===== src/rtl/udm_uart_pkg.sv =====
// ----------------------------------------------------------------------------
// udm_uart_pkg
//   Shared definitions for the UDM debug-path UART (TX now, RX later).
//   Contents:
//     uart_tx_state_e  frame state machine encoding
//     PAR_*            mode_i encodings for the parity setting
//     DIV_MIN          smallest usable bit period in clock cycles
//     has_parity()     true when a mode inserts a parity bit
//     parity_bit()     parity value for a data byte under a given mode
// ----------------------------------------------------------------------------
package udm_uart_pkg;

    typedef enum logic [2:0] {
        ST_IDLE,
        ST_START,
        ST_DATA,
        ST_PARITY,
        ST_STOP
    } uart_tx_state_e;

    localparam logic [1:0] PAR_NONE = 2'b00;
    localparam logic [1:0] PAR_EVEN = 2'b01;
    localparam logic [1:0] PAR_ODD  = 2'b10;

    localparam int DIV_MIN = 4;

    // Mode 11 is treated like 00 so a stray config never inserts a bit.
    function automatic logic has_parity(input logic [1:0] mode);
        return (mode == PAR_EVEN) || (mode == PAR_ODD);
    endfunction

    // Even parity makes the total count of ones even, odd makes it odd.
    function automatic logic parity_bit(input logic [7:0] data, input logic [1:0] mode);
        return (mode == PAR_ODD) ? ~^data : ^data;
    endfunction

endpackage


===== src/rtl/udm_sync_fifo.sv =====
// ----------------------------------------------------------------------------
// udm_sync_fifo
//   Single-clock FIFO with asynchronous active-low reset.
//   Ports:
//     clk_i    clock
//     rstn_i   asynchronous reset, active low (empties the FIFO)
//     push_i   write data_i this cycle (ignored when full unless popping too)
//     data_i   write data
//     pop_i    discard head entry this cycle (ignored when empty)
//     data_o   head entry (valid when !empty_o)
//     full_o   DEPTH entries held
//     empty_o  no entries held
// ----------------------------------------------------------------------------
module udm_sync_fifo #(
    parameter int WIDTH = 8,
    parameter int DEPTH = 8
) (
    input  logic             clk_i,
    input  logic             rstn_i,
    input  logic             push_i,
    input  logic [WIDTH-1:0] data_i,
    input  logic             pop_i,
    output logic [WIDTH-1:0] data_o,
    output logic             full_o,
    output logic             empty_o
);

    localparam int AW = $clog2(DEPTH);

    logic [WIDTH-1:0] mem [DEPTH];
    logic [AW-1:0]    wr_ptr;
    logic [AW-1:0]    rd_ptr;
    logic [AW:0]      count;
    logic             do_push;
    logic             do_pop;

    // The count is one bit wider than the pointers so full and empty are
    // distinguishable; pointers wrap naturally because DEPTH is a power of two.
    assign full_o  = (count == (AW+1)'(DEPTH));
    assign empty_o = (count == '0);
    assign do_pop  = pop_i & ~empty_o;
    // A simultaneous pop frees the slot being written, so push is safe when full.
    assign do_push = push_i & (~full_o | do_pop);
    assign data_o  = mem[rd_ptr];

    // Storage carries no reset; only the pointers define which entries are live.
    always_ff @(posedge clk_i) begin
        if (do_push) begin
            mem[wr_ptr] <= data_i;
        end
    end

    always_ff @(posedge clk_i or negedge rstn_i) begin
        if (!rstn_i) begin
            wr_ptr <= '0;
            rd_ptr <= '0;
            count  <= '0;
        end else begin
            if (do_push) begin
                wr_ptr <= wr_ptr + AW'(1);
            end
            if (do_pop) begin
                rd_ptr <= rd_ptr + AW'(1);
            end
            case ({do_push, do_pop})
                2'b10:   count <= count + (AW+1)'(1);
                2'b01:   count <= count - (AW+1)'(1);
                default: count <= count;
            endcase
        end
    end

endmodule


===== src/rtl/udm_uart_tx.sv =====
// ----------------------------------------------------------------------------
// udm_uart_tx
//   UART transmitter for the UDM debug return path. Bytes arrive on a
//   valid/ready stream, queue in a small FIFO and leave as frames:
//   start, 8 data bits LSB first, optional parity, STOP_BITS stop bits.
//   Ports:
//     clk_i       system clock
//     rstn_i      asynchronous reset, active low
//     div_i       bit period in clk_i cycles (clamped to at least DIV_MIN)
//     mode_i      parity: 00 none, 01 even, 10 odd, 11 none
//     in_valid_i  byte offered
//     in_data_i   byte to send
//     in_ready_o  FIFO can accept a byte this cycle
//     tx_o        serial line, idle high, registered
//     busy_o      frame in progress or bytes queued
// ----------------------------------------------------------------------------
module udm_uart_tx
    import udm_uart_pkg::*;
#(
    parameter int FIFO_DEPTH = 8,
    parameter int STOP_BITS  = 1,
    parameter int DIV_W      = 32
) (
    input  logic             clk_i,
    input  logic             rstn_i,
    input  logic [DIV_W-1:0] div_i,
    input  logic [1:0]       mode_i,
    input  logic             in_valid_i,
    input  logic [7:0]       in_data_i,
    output logic             in_ready_o,
    output logic             tx_o,
    output logic             busy_o
);

    uart_tx_state_e   state;
    uart_tx_state_e   state_next;

    logic             fifo_full;
    logic             fifo_empty;
    logic [7:0]       fifo_data;
    logic             push;
    logic             pop;

    logic [DIV_W-1:0] div_eff;
    logic [DIV_W-1:0] frame_div;
    logic [DIV_W-1:0] timer;
    logic [2:0]       bit_idx;
    logic [7:0]       shift_q;
    logic             par_q;
    logic             par_en_q;
    logic             stop_cnt;
    logic             bit_done;
    logic             last_stop;
    logic             tx_next;
    logic             tx_q;

    // Ready is held low during reset so nothing is accepted into a FIFO
    // that is being cleared.
    assign in_ready_o = rstn_i & ~fifo_full;
    assign push       = in_valid_i & in_ready_o;

    udm_sync_fifo #(
        .WIDTH (8),
        .DEPTH (FIFO_DEPTH)
    ) u_fifo (
        .clk_i   (clk_i),
        .rstn_i  (rstn_i),
        .push_i  (push),
        .data_i  (in_data_i),
        .pop_i   (pop),
        .data_o  (fifo_data),
        .full_o  (fifo_full),
        .empty_o (fifo_empty)
    );

    // Very short periods leave no room for the pop/latch pipeline, so the
    // divider never drops below DIV_MIN.
    assign div_eff   = (div_i < DIV_W'(DIV_MIN)) ? DIV_W'(DIV_MIN) : div_i;
    assign bit_done  = (timer == '0);
    assign last_stop = (stop_cnt == 1'(STOP_BITS - 1));
    assign busy_o    = (state != ST_IDLE) | ~fifo_empty;
    assign tx_o      = tx_q;

    // State register.
    always_ff @(posedge clk_i or negedge rstn_i) begin
        if (!rstn_i) begin
            state <= ST_IDLE;
        end else begin
            state <= state_next;
        end
    end

    // Next state, FIFO pop and line level. The line level follows the
    // current state and is registered below, which gives the two-cycle
    // accept-to-start latency and keeps tx_o free of input paths.
    // Popping on the last stop cycle chains frames with no idle gap.
    always_comb begin
        state_next = state;
        pop        = 1'b0;
        tx_next    = 1'b1;
        case (state)
            ST_IDLE: begin
                if (!fifo_empty) begin
                    pop        = 1'b1;
                    state_next = ST_START;
                end
            end
            ST_START: begin
                tx_next = 1'b0;
                if (bit_done) begin
                    state_next = ST_DATA;
                end
            end
            ST_DATA: begin
                tx_next = shift_q[0];
                if (bit_done && bit_idx == 3'd7) begin
                    state_next = par_en_q ? ST_PARITY : ST_STOP;
                end
            end
            ST_PARITY: begin
                tx_next = par_q;
                if (bit_done) begin
                    state_next = ST_STOP;
                end
            end
            ST_STOP: begin
                if (bit_done && last_stop) begin
                    if (!fifo_empty) begin
                        pop        = 1'b1;
                        state_next = ST_START;
                    end else begin
                        state_next = ST_IDLE;
                    end
                end
            end
            default: begin
                state_next = ST_IDLE;
            end
        endcase
    end

    // Frame datapath. Divider and parity mode are captured at pop time so a
    // config change only affects frames that have not started yet.
    always_ff @(posedge clk_i or negedge rstn_i) begin
        if (!rstn_i) begin
            frame_div <= DIV_W'(DIV_MIN);
            timer     <= '0;
            bit_idx   <= '0;
            shift_q   <= '0;
            par_q     <= 1'b0;
            par_en_q  <= 1'b0;
            stop_cnt  <= 1'b0;
        end else if (pop) begin
            frame_div <= div_eff;
            timer     <= div_eff - DIV_W'(1);
            bit_idx   <= '0;
            shift_q   <= fifo_data;
            par_q     <= parity_bit(fifo_data, mode_i);
            par_en_q  <= has_parity(mode_i);
            stop_cnt  <= 1'b0;
        end else if (state != ST_IDLE) begin
            if (bit_done) begin
                timer <= frame_div - DIV_W'(1);
                if (state == ST_DATA) begin
                    shift_q <= shift_q >> 1;
                    bit_idx <= bit_idx + 3'd1;
                end
                if (state == ST_STOP) begin
                    stop_cnt <= stop_cnt + 1'b1;
                end
            end else begin
                timer <= timer - DIV_W'(1);
            end
        end
    end

    // Line flop; reset forces the line high at once, aborting any frame.
    always_ff @(posedge clk_i or negedge rstn_i) begin
        if (!rstn_i) begin
            tx_q <= 1'b1;
        end else begin
            tx_q <= tx_next;
        end
    end

endmodule


===== config.mk =====
export PLATFORM = ihp-sg13g2
export DESIGN_NAME = udm_uart_tx
export DESIGN_NICKNAME = d
export VERILOG_FILES = /design/src/rtl/udm_uart_pkg.sv /design/src/rtl/udm_sync_fifo.sv /design/src/rtl/udm_uart_tx.sv
export SDC_FILE = /design/constraint.sdc
export NUM_CORES = 1
export LEC_CHECK = 0
export BUFFER_PORTS_ARGS = -buffer_cell sg13g2_buf_2
export CORE_MARGIN = 35
export CORE_UTILIZATION = 61
export DETAILED_ROUTE_END_ITERATION = 16
export PLACE_DENSITY = 0.82
export SYNTH_ARGS = -nofsm -noshare
export SYNTH_HDL_FRONTEND = slang
export SYNTH_SLANG_ARGS = --single-unit
export TNS_END_PERCENT = 30

===== constraint.sdc =====
create_clock -name clk_i -period 2.2 [get_ports clk_i]
set_clock_uncertainty 0.15 [all_clocks]
set_input_delay 0.11 -clock clk_i [delete_from_list [all_inputs] [get_ports clk_i]]
set_output_delay 0.11 -clock clk_i [all_outputs]
set_load 0.01 [all_outputs]

==> results.txt, run 1 <==
Clock slew at reported path FFs -> 0.03 ns
Worst Setup End Kind -> register
Clk Latency, worst-skew pair -> 0.37 ns
WP data required -> 2.29 ns
Worst path max stage delay -> 0.38 ns
DPL Wire Length -> 22,900 um
H-tree depth -> 5
First drt pass iteration count -> 5
DR WL/cell -> 29.5 um
# diodes -> 0
Post-place setup slack -> 0.0187 ns
Post-synthesis cell area -> 15,700 sq um
Pin count of the biggest net entering global routing -> 17
Final Wtd Congestion -> 0.502
Setup tns final -> 0 ns
Final Max Tran Viols -> 0
Share of cells above drive strength 1 -> 12.0%
Cells after Synth -> 873
Worst r2r src -> timer[7]
VDD IR-drop max -> 11.8 mV
Die outline area -> 53,200 sq um
Ports -> 48
CTS tree -> built
Critical path type -> register to register
DRC Markers -> 0
Gr usage total -> 8.02%
Setup ws final -> 0.0461 ns
Status -> complete, but fails checks
Post-synthesis mux area share -> 15.7%
Yosys cell types -> 32
Chip height -> 231 um
Metal3 WL post-DR -> 14,600 um
Buf+Inv Stages, Crit Path -> 1
Max Cap Viol -> 0
Top delay family on crit path -> compound AO/OA/AOI/OAI gates
CP Launch Type -> register
Slowest cell on crit path -> a221oi_1
Nets -> 1,163
Max-fanout violation count -> 1
Syn. warnings -> 1
Busiest layer in global routing -> Metal2
Pwr per Cell Area -> 720 nW/um^2
Final hold violations -> 0
Sequential fraction of the synthesis area -> 48.6%
Max frequency -> 464 MHz
Slew @ Worst Pin -> 0.819 ns
Tot Pwr -> 13.8 mW
Failing checks -> fanout limit
Setup slack, reg-to-reg -> 0.05 ns
# setup viols final -> 0
CP max FO -> 5
Die W -> 231 um
Global-route wire length before repair -> 51,200 um
Multi-input logic area -> 7290 sq um
Starting density of the core -> 63.3%
N_taps -> 0
Via/cell ratio -> 6.60
Top FF cell, synth -> dfrbpq_1
GRT Metal3 Usage -> 13.0%
Hold Crit Start -> in_valid_i
Metal4 Use GR -> 0.119%
Routed Antenna Nets -> 0
# clock sinks -> 156
Total grt overflow -> 0
Crit path DAT -> 2.25 ns
Std-Cell Rows -> 41
Core Box Area -> 24,800 sq um
Fin crit share -> 97.9%
Worst Hold Depth -> 4
Leak -> 521 nW
#FFs+latches synth -> 156
RSZ-0062 raised after global routing -> yes
XOR/XNOR share of the synthesized area -> 3.60%
FF+latch area -> 7650 sq um
Metal2 Wirelength -> 16,800 um
P&R area growth vs syn -> 21.6%
Port Buffers -> 47
HP Class -> primary input to register
Detailed Route WL -> 33,100 um
Post-synthesis compound-gate area fraction -> 12.3%
TritonCTS Buffers -> 49
WL Metal4 -> 1690 um
Metal2 GRT Util -> 19.6%
Largest family of logic cells by synthesized area -> multiplexers
Maximum clock path buffer count -> 3
Filler cells -> 927
Worst Reg-to-Reg Cells -> 10
Worst Hold Endpoint -> u_fifo.count[0]
Initial antenna violation count -> 0
Fin crit period -> 2.15 ns
Via count -> 7,387
Simple-gate share of the synthesized area -> 14.7%
Root Driver -> buf_8
Drt first-iter violations -> 448
Vias in the first global route -> 7,616
Mean post-synth cell area -> 18.0 sq um
Crit-path cells -> nor4_2, and4_1, nand4_1, buf_2, a21o_1, a21o_2, a221oi_1, a221oi_1, o21ai_1, o21ai_1
Slew HR -> 67.3%
R2r endpoint -> timer[17]
repair_timing:
item,CTS,global route
endpoints found under the hold margin,126,0
setup endpoints to repair,1,21
hold buffers,43,0
gates resized for setup,0,11
setup buffers,1,13
pin swaps,1,7
how the worst max path moves through the flow:
| stage | end | slack, ns | from | cells after the start |
|---|---|---|---|---|
| 6_report | timer[17] | 0.05 | timer[7] | 10 |
| 5_1_grt | timer[22] | -0.05 | timer[20] | 11 |
| 4_1_cts | timer[19] | 0.04 | timer[7] | 12 |
| 3_5_place_dp | timer[19] | 0.02 | timer[30] | 11 |
| 3_3_place_gp | timer[29] | 0.12 | timer[16] | 12 |
| 2_1_floorplan | timer[19] | 0.25 | timer[3] | 13 |
area by class of cell:
cell class | count | area share, %
sequential | 156 | 40.0
multi-input combinational | 610 | 38.1
timing repair buffer | 205 | 10.6
clock buffer | 49 | 7.86
tie | 64 | 2.43
inverter | 32 | 0.910
clock inverter | 4 | 0.114
power breakdown:
group	switching [mW]	total (mW)	internal, mW
Sequential	0.718	6.47	5.75
Combinational	2.01	4.16	2.16
Clock	0.991	3.15	2.16
layer usage:
layer,vias to the layer above,share of wire (%)
Metal4,8,5.1
Metal1,3658,-
Metal5,-,0.061
Metal3,302,44
Metal2,3419,51
cell usage in the layout, fill, tap and decap left out, types with 6 or more instances in the layout:
master         instances
a21o_1                15
a21oi_1               73
a221oi_1              10
a22oi_1               14
and2_1                 9
buf_1                 90
buf_16                16
buf_2                 69
buf_8                 34
dfrbpq_1             154
dlygate4sd3_1         43
inv_1                 36
mux2_1               101
mux4_1                16
nand2_1               70
nand2b_1              10
nand3_1               27
nand4_1               14
nor2_1                47
nor2b_1               12
nor3_1                16
nor4_1                 6
nor4_2                 6
o21ai_1               83
or2_1                 12
or3_1                 13
tiehi                 64
xnor2_1               31
xor2_1                 8
state kept, by name, indices dropped and copies added, names as in the netlist, 3 cells and up:
name / cells
shift_q: 8
frame_div: 32
u_fifo.mem: 64
timer: 32
bit_idx: 3
state: 3
u_fifo.wr_ptr: 3
u_fifo.rd_ptr: 3
u_fifo.count: 4
synthesized netlist by cell type, types with 3 or more instances:
cell	instances	area (sq um)
a21o_1	18	229
a21oi_1	73	662
a221oi_1	10	145
a22oi_1	14	152
and2_1	10	90.7
and3_1	4	50.8
buf_1	43	312
buf_2	25	227
buf_4	6	87.1
dfrbpq_1	156	7640
inv_1	32	174
mux2_1	101	1830
mux4_1	16	610
nand2_1	70	508
nand2b_1	10	90.7
nand3_1	27	245
nand3b_1	3	38.1
nand4_1	14	152
nor2_1	47	341
nor2b_1	12	109
nor3_1	16	145
nor4_1	6	65.3
nor4_2	6	131
o21ai_1	83	753
or2_1	12	109
or3_1	13	165
or4_1	4	58.1
xnor2_1	31	450
xor2_1	8	116
cell families (layout without fill, tap and decap cells):
logic type                Yosys count  count (layout)
and+or+nand+nor                   255             255
DFF                               156             156
xor gates and xnor gates           39              39
buffers and inverters             106             290
AOI/OAI and AO/OA                 198             198
other                               1              64
muxes                             118             118
tightest hold or removal path, stage by stage:
cell and delay [ns]:
buf_2 0.06, and2_1 0.14, xnor2_1 0.12, xnor2_1 0.07
metrics by stage:
stage / hold slack (ns) / utilization, % / instance area (sq um) / cells
floorplan: 0.0410 / - / 16200 / 936
global placement: 0.123 / 67.5 / 16800 / 1010
detailed placement: 0.134 / 67.5 / 16800 / 1010
CTS: 0.00622 / 76.5 / 19000 / 1107
global route: 0.0167 / 77.0 / 19100 / 1120
finish: 0.00915 / 77.0 / 19100 / 1120
Power figures use the tool's default switching activity.
==> run 2, diff against run 1 <==
--- a/config.mk
+++ b/config.mk
@@ -9,6 +9,7 @@
 export CORE_MARGIN = 35
 export CORE_UTILIZATION = 61
 export DETAILED_ROUTE_END_ITERATION = 16
+export GPL_TIMING_DRIVEN = 0
 export PLACE_DENSITY = 0.82
 export SYNTH_ARGS = -nofsm -noshare
 export SYNTH_HDL_FRONTEND = slang
==> results.txt, run 2 (synthesized netlist as in run 1, its figures left out) <==
Die outline area -> 53,200 sq um (unchanged)
Fin crit share -> 122% (was 97.9%)
P&R area growth vs syn -> 34.5% (was 21.6%)
TritonCTS Buffers -> 49 (unchanged)
Max frequency -> 373 MHz (was 464 MHz)
Maximum clock path buffer count -> 3 (unchanged)
RSZ-0062 raised after global routing -> yes (unchanged)
Std-Cell Rows -> 41 (unchanged)
Max Cap Viol -> 0 (unchanged)
Nets -> 1,243 (was 1,163)
Tot Pwr -> 16.0 mW (was 13.8 mW)
# setup viols final -> 87 (was 0)
Starting density of the core -> 63.3% (unchanged)
Clk Latency, worst-skew pair -> 0.39 ns (was 0.37 ns)
Global-route wire length before repair -> 61,400 um (was 51,200 um)
Gr usage total -> 9.97% (was 8.02%)
Die W -> 231 um (unchanged)
# clock sinks -> 156 (unchanged)
Worst Setup End Kind -> register (unchanged)
Slew HR -> 82.4% (was 67.3%)
Max-fanout violation count -> 1 (unchanged)
Max reg flops -> 64 (unchanged)
HP Class -> primary input to async pin (was primary input to register)
DPL Wire Length -> 26,200 um (was 22,900 um)
Post-place setup slack -> -1.18 ns (was 0.0187 ns)
Metal2 Wirelength -> 21,300 um (was 16,800 um)
Routed Antenna Nets -> 0 (unchanged)
First drt pass iteration count -> 8 (was 5)
Total grt overflow -> 0 (unchanged)
Ports -> 48 (unchanged)
Pin count of the biggest net entering global routing -> 17 (unchanged)
Via/cell ratio -> 7.87 (was 6.60)
DR WL/cell -> 42.5 um (was 29.5 um)
Commonest non-fill, non-tap cell in the layout -> dfrbpq_1 (unchanged)
Crit path DAT -> 2.76 ns (was 2.25 ns)
H-tree depth -> 5 (unchanged)
# diodes -> 0 (unchanged)
Largest register by flop count -> u_fifo.mem (unchanged)
Setup ws final -> -0.481 ns (was 0.0461 ns)
Pwr per Cell Area -> 755 nW/um^2 (was 720 nW/um^2)
Metal3 WL post-DR -> 20,000 um (was 14,600 um)
Status -> complete, but fails checks (unchanged)
Via count -> 9,447 (was 7,387)
Initial antenna violation count -> 0 (unchanged)
Final hold violations -> 0 (unchanged)
Setup slack, reg-to-reg -> -0.48 ns (was 0.05 ns)
Clock slew at reported path FFs -> 0.03 ns (about the same)
Port Buffers -> 39 (was 47)
Drt first-iter violations -> 1,145 (was 448)
Biggest regs -> u_fifo.mem (64), frame_div (32), timer (32) (unchanged)
N_taps -> 0 (unchanged)
Final Max Tran Viols -> 0 (unchanged)
Critical path type -> register to register (unchanged)
Detailed Route WL -> 51,000 um (was 33,100 um)
Most frequent cells in the layout -> dfrbpq_1 (146), buf_1 (127), mux2_1 (101) (was dfrbpq_1 (154), mux2_1 (101), buf_1 (90))
DRC Markers -> 0 (unchanged)
Leak -> 468 nW (was 521 nW)
Final Wtd Congestion -> 0.501 (was 0.502)
Share of cells above drive strength 1 -> 17.3% (was 12.0%)
CP max FO -> 7 (was 5)
WL Metal4 -> 9120 um (was 1690 um)
WP data required -> 2.28 ns (was 2.29 ns)
Root Driver -> buf_8 (unchanged)
CP Launch Type -> register (unchanged)
Core Box Area -> 24,800 sq um (unchanged)
Failing checks -> fanout limit, setup timing (was fanout limit)
CTS tree -> built (unchanged)
Chip height -> 231 um (unchanged)
Slew @ Worst Pin -> 0.442 ns (was 0.819 ns)
VDD IR-drop max -> 8.53 mV (was 11.8 mV)
Vias in the first global route -> 8,016 (was 7,616)
Fin crit period -> 2.68 ns (was 2.15 ns)
## run 2: stage by stage
step	utilization, %	hold slack, ns	cells	instance area (sq um)	TNS [ns]
2_1_floorplan	-	0.0410	936	16200	0
5_1_grt	85.1	0.00286	1200	21200	-30.45
6_report	85.1	0.0279	1200	21200	-22.86
4_1_cts	80.8	0.0262	1157	20100	-0.146
3_3_place_gp	66.6	0.121	975	16500	-26.23
3_5_place_dp	68.2	0.129	1030	16900	-70.98
## run 2: final cells by class
cell class,count,area (sq um)
plain buffers,65,1030
clock buffers,49,1500
clock inverters,4,21.8
fillers,697,3690
inverters,32,176
multi-input cells,610,7420
flip-flops and latches,156,7660
tie cells,64,464
repair buffers,220,2880
## run 2: timing repair
| action | in CTS | in global routing |
|---|---|---|
| pin swaps | 23 | 38 |
| cloned | 0 | 0 |
| resized for setup | 117 | 81 |
| hold endpoints to repair | 129 | 0 |
| setup buffers | 37 | 47 |
| setup endpoints to repair | 89 | 81 |
| hold buffers | 44 | 0 |
## run 2: path summary, 6_finish.rpt
| kind | start | end | cells past startpoint |
|---|---|---|---|
| setup / recovery | timer[1] | timer[21] | 14 |
| min in group clk_i | div_i[2] | frame_div[2] | 3 |
| hold / removal | rstn_i | timer[12] | 2 |
| max in group asynchronous | rstn_i | state[1] | 5 |
| hold reg to reg | shift_q[7] | shift_q[6] | 2 |
| setup reg to reg | timer[1] | timer[21] | 14 |
## run 2: per-layer routing
metal   part of all wire, %  track usage (%)  vias up
Metal1                    -                -     3822
Metal2                   42             23.3     4376
Metal3                   39             15.8     1153
Metal4                   18             1.50       96
Metal5                  1.2            0.204        -
## run 2: where the power goes
group | total, mW | switching, mW | internal, mW
registers | 6.53 | 0.761 | 5.76
logic | 6.23 | 3.04 | 3.19
clock network | 3.23 | 1.06 | 2.16
total | 16.0 | 4.86 | 11.1
## run 2: worst max-delay path, cell delays in order (launching register included)
cell      delay, ns
dfrbpq_2       0.21
or3_1          0.25
nor4_2         0.24
buf_2          0.15
nand4_1        0.20
buf_4          0.17
nand2_1        0.08
buf_8          0.11
nand3_1        0.11
a221oi_1       0.20
buf_2          0.16
buf_8          0.09
and3_2         0.16
or3_1          0.10
nand4_1        0.13
==> run 3, diff against run 2 <==
--- a/config.mk
+++ b/config.mk
@@ -8,6 +8,7 @@
 export BUFFER_PORTS_ARGS = -buffer_cell sg13g2_buf_2
 export CORE_MARGIN = 35
 export CORE_UTILIZATION = 61
+export CTS_BUF_LIST = sg13g2_buf_16
 export DETAILED_ROUTE_END_ITERATION = 16
 export GPL_TIMING_DRIVEN = 0
 export PLACE_DENSITY = 0.82
==> results.txt, run 3 (synthesized netlist as in run 1, its figures left out) <==
Commonest non-fill, non-tap cell in the layout -> dfrbpq_1 (unchanged)
Via/cell ratio -> 8.21 (was 7.87)
Tot Pwr -> 18.1 mW (was 16.0 mW)
N_taps -> 0 (unchanged)
Ports -> 48 (unchanged)
Final Wtd Congestion -> 0.501 (unchanged)
Die W -> 231 um (unchanged)
Metal2 Wirelength -> 22,900 um (was 21,300 um)
Slowest cell on crit path -> or3_1 (unchanged)
Nets -> 1,250 (was 1,243)
Worst Setup End Kind -> register (unchanged)
# diodes -> 0 (unchanged)
Port Buffers -> 39 (unchanged)
Max Cap Viol -> 0 (unchanged)
Chip height -> 231 um (unchanged)
Via count -> 9,904 (was 9,447)
HP Class -> primary input to register (was primary input to async pin)
Maximum clock path buffer count -> 3 (unchanged)
Post-layout util -> 89.6% (was 85.1%)
Max-fanout violation count -> 1 (unchanged)
Drt first-iter violations -> 1,187 (was 1,145)
Biggest regs -> u_fifo.mem (64), frame_div (32), timer (32) (unchanged)
Root Driver -> buf_16 (was buf_8)
Largest register by flop count -> u_fifo.mem (unchanged)
# clock sinks -> 156 (unchanged)
Final Max Tran Viols -> 0 (unchanged)
H-tree depth -> 5 (unchanged)
Die outline area -> 53,200 sq um (unchanged)
# setup viols final -> 83 (was 87)
Failing checks -> fanout limit, setup timing (unchanged)
Clk Latency, worst-skew pair -> 0.30 ns (was 0.39 ns)
Pwr per Cell Area -> 813 nW/um^2 (was 755 nW/um^2)
RSZ-0062 raised after global routing -> yes (unchanged)
Worst path max stage delay -> 0.22 ns (was 0.25 ns)
DRC Markers -> 0 (unchanged)
Crit-path cells -> or3_1, nor4_2, buf_2, buf_1, and3_1, buf_8, buf_8, buf_8, buf_8, buf_2, buf_8, a21oi_1, nor2_1, a21oi_1, a221oi_1, o21ai_1, o21ai_1 (was or3_1, nor4_2, buf_2, nand4_1, buf_4, nand2_1, buf_8, nand3_1, a221oi_1, buf_2, buf_8, and3_2, or3_1, nand4_1)
Starting density of the core -> 63.3% (unchanged)
Slew @ Worst Pin -> 0.450 ns (was 0.442 ns)
Gr usage total -> 11.4% (was 9.97%)
Pin count of the biggest net entering global routing -> 17 (unchanged)
Crit path DAT -> 2.64 ns (was 2.76 ns)
Std-Cell Rows -> 41 (unchanged)
CTS tree -> built (unchanged)
WP data required -> 2.20 ns (was 2.28 ns)
Worst path most repeated cell -> buf_8
Slew HR -> 82.1% (was 82.4%)
Most frequent cells in the layout -> dfrbpq_1 (141), buf_1 (128), mux2_1 (101) (was dfrbpq_1 (146), buf_1 (127), mux2_1 (101))
Critical path type -> register to register (unchanged)
Status -> complete, but fails checks (unchanged)
Max frequency -> 378 MHz (was 373 MHz)
DR WL/cell -> 47.0 um (was 42.5 um)
Leak -> 454 nW (was 468 nW)
Max reg flops -> 64 (unchanged)
Fin crit share -> 120% (was 122%)
Global-route wire length before repair -> 69,700 um (was 61,400 um)
Fin crit period -> 2.65 ns (was 2.68 ns)
Final Non-Filler Cells -> 1,207 (was 1,200)
Final hold violations -> 0 (unchanged)
Share of cells above drive strength 1 -> 19.0% (was 17.3%)
DPL Wire Length -> 26,200 um (unchanged)
Setup slack, reg-to-reg -> -0.45 ns (was -0.48 ns)
Initial antenna violation count -> 0 (unchanged)
Metal3 WL post-DR -> 21,100 um (was 20,000 um)
Dpl cells -> 1,030 (unchanged)
WL Metal4 -> 11,600 um (was 9120 um)
Detailed Route WL -> 56,800 um (was 51,000 um)
Routed Antenna Nets -> 0 (unchanged)
VDD IR-drop max -> 8.16 mV (was 8.53 mV)
CP max FO -> 8 (was 7)
Vias in the first global route -> 8,648 (was 8,016)
TritonCTS Buffers -> 49 (unchanged)
Total grt overflow -> 0 (unchanged)
CP Launch Type -> register (unchanged)
Core Box Area -> 24,800 sq um (unchanged)
First drt pass iteration count -> 5 (was 8)
Hold slack -> 0.100 ns (was 0.0279 ns)
Setup tns final -> -14.47 ns (was -22.86 ns)
P&R area growth vs syn -> 41.5% (was 34.5%)
Setup ws final -> -0.445 ns (was -0.481 ns)
Clock slew at reported path FFs -> 0.02 ns (was 0.03 ns)
-- run 3: cell count changes in the layout (fill, tap and decap cells not counted), sizes merged --
cell	delta
buf	+8
dlygate4sd3	-1
-- run 3: worst paths after layout --
check                      cells after the start              end       startpoint
hold reg to reg                                1  u_fifo.count[3]  u_fifo.count[3]
setup / recovery                              17        timer[11]         timer[2]
hold / removal                                 5        timer[11]        div_i[11]
max in group asynchronous                      4         state[0]           rstn_i
min in group asynchronous                      2         stop_cnt           rstn_i
setup reg to reg                              17        timer[11]         timer[2]
-- run 3: metrics by stage --
stage | setup WS [ns] | instance area, sq um
final | -0.445 | 22300
after global routing | -0.488 | 22300
after CTS | -0.0493 | 20900
after detailed placement | -1.18 | 16900
after global placement | -0.373 | 16500
after floorplan | 0.247 | 16200
-- run 3: layout make-up --
cell class              instances  area [sq um]
flip-flops and latches        156          7670
multi-input cells             610          7450
repair buffers                227          3100
fillers                       509          2590
clock buffers                  49          2220
plain buffers                  65          1160
tie cells                      64           464
inverters                      32           176
clock inverters                 4          21.8
-- run 3: repair_timing --
action	CTS	global route
hold endpoints to repair	105	0
pin swaps	26	41
resized for setup	125	99
setup buffers	51	46
hold buffers	43	0
setup endpoints to repair	89	89
-- run 3: critical path, delay by kind of cell, from the launching register on --
family                 cells  cell delay, ns
flip-flops                 1            0.20
AO/OA/AOI/OAI              5            0.61
buffers and inverters      8            0.84
AND/OR/NAND/NOR            4            0.71
-- run 3: power breakdown --
| group | internal (mW) | total, mW | switching (mW) |
|---|---|---|---|
| Sequential | 5.78 | 6.55 | 0.776 |
| Combinational | 3.60 | 6.99 | 3.38 |
| Clock | 3.23 | 4.54 | 1.31 |
-- run 3: per-layer routing --
| metal | track usage (%) | vias up | share of wire, % |
|---|---|---|---|
| Metal5 | 0.109 | - | 2.1 |
| Metal4 | 2.85 | 201 | 20 |
| Metal3 | 16.6 | 1342 | 37 |
| Metal2 | 27.5 | 4519 | 40 |
| Metal1 | - | 3842 | - |
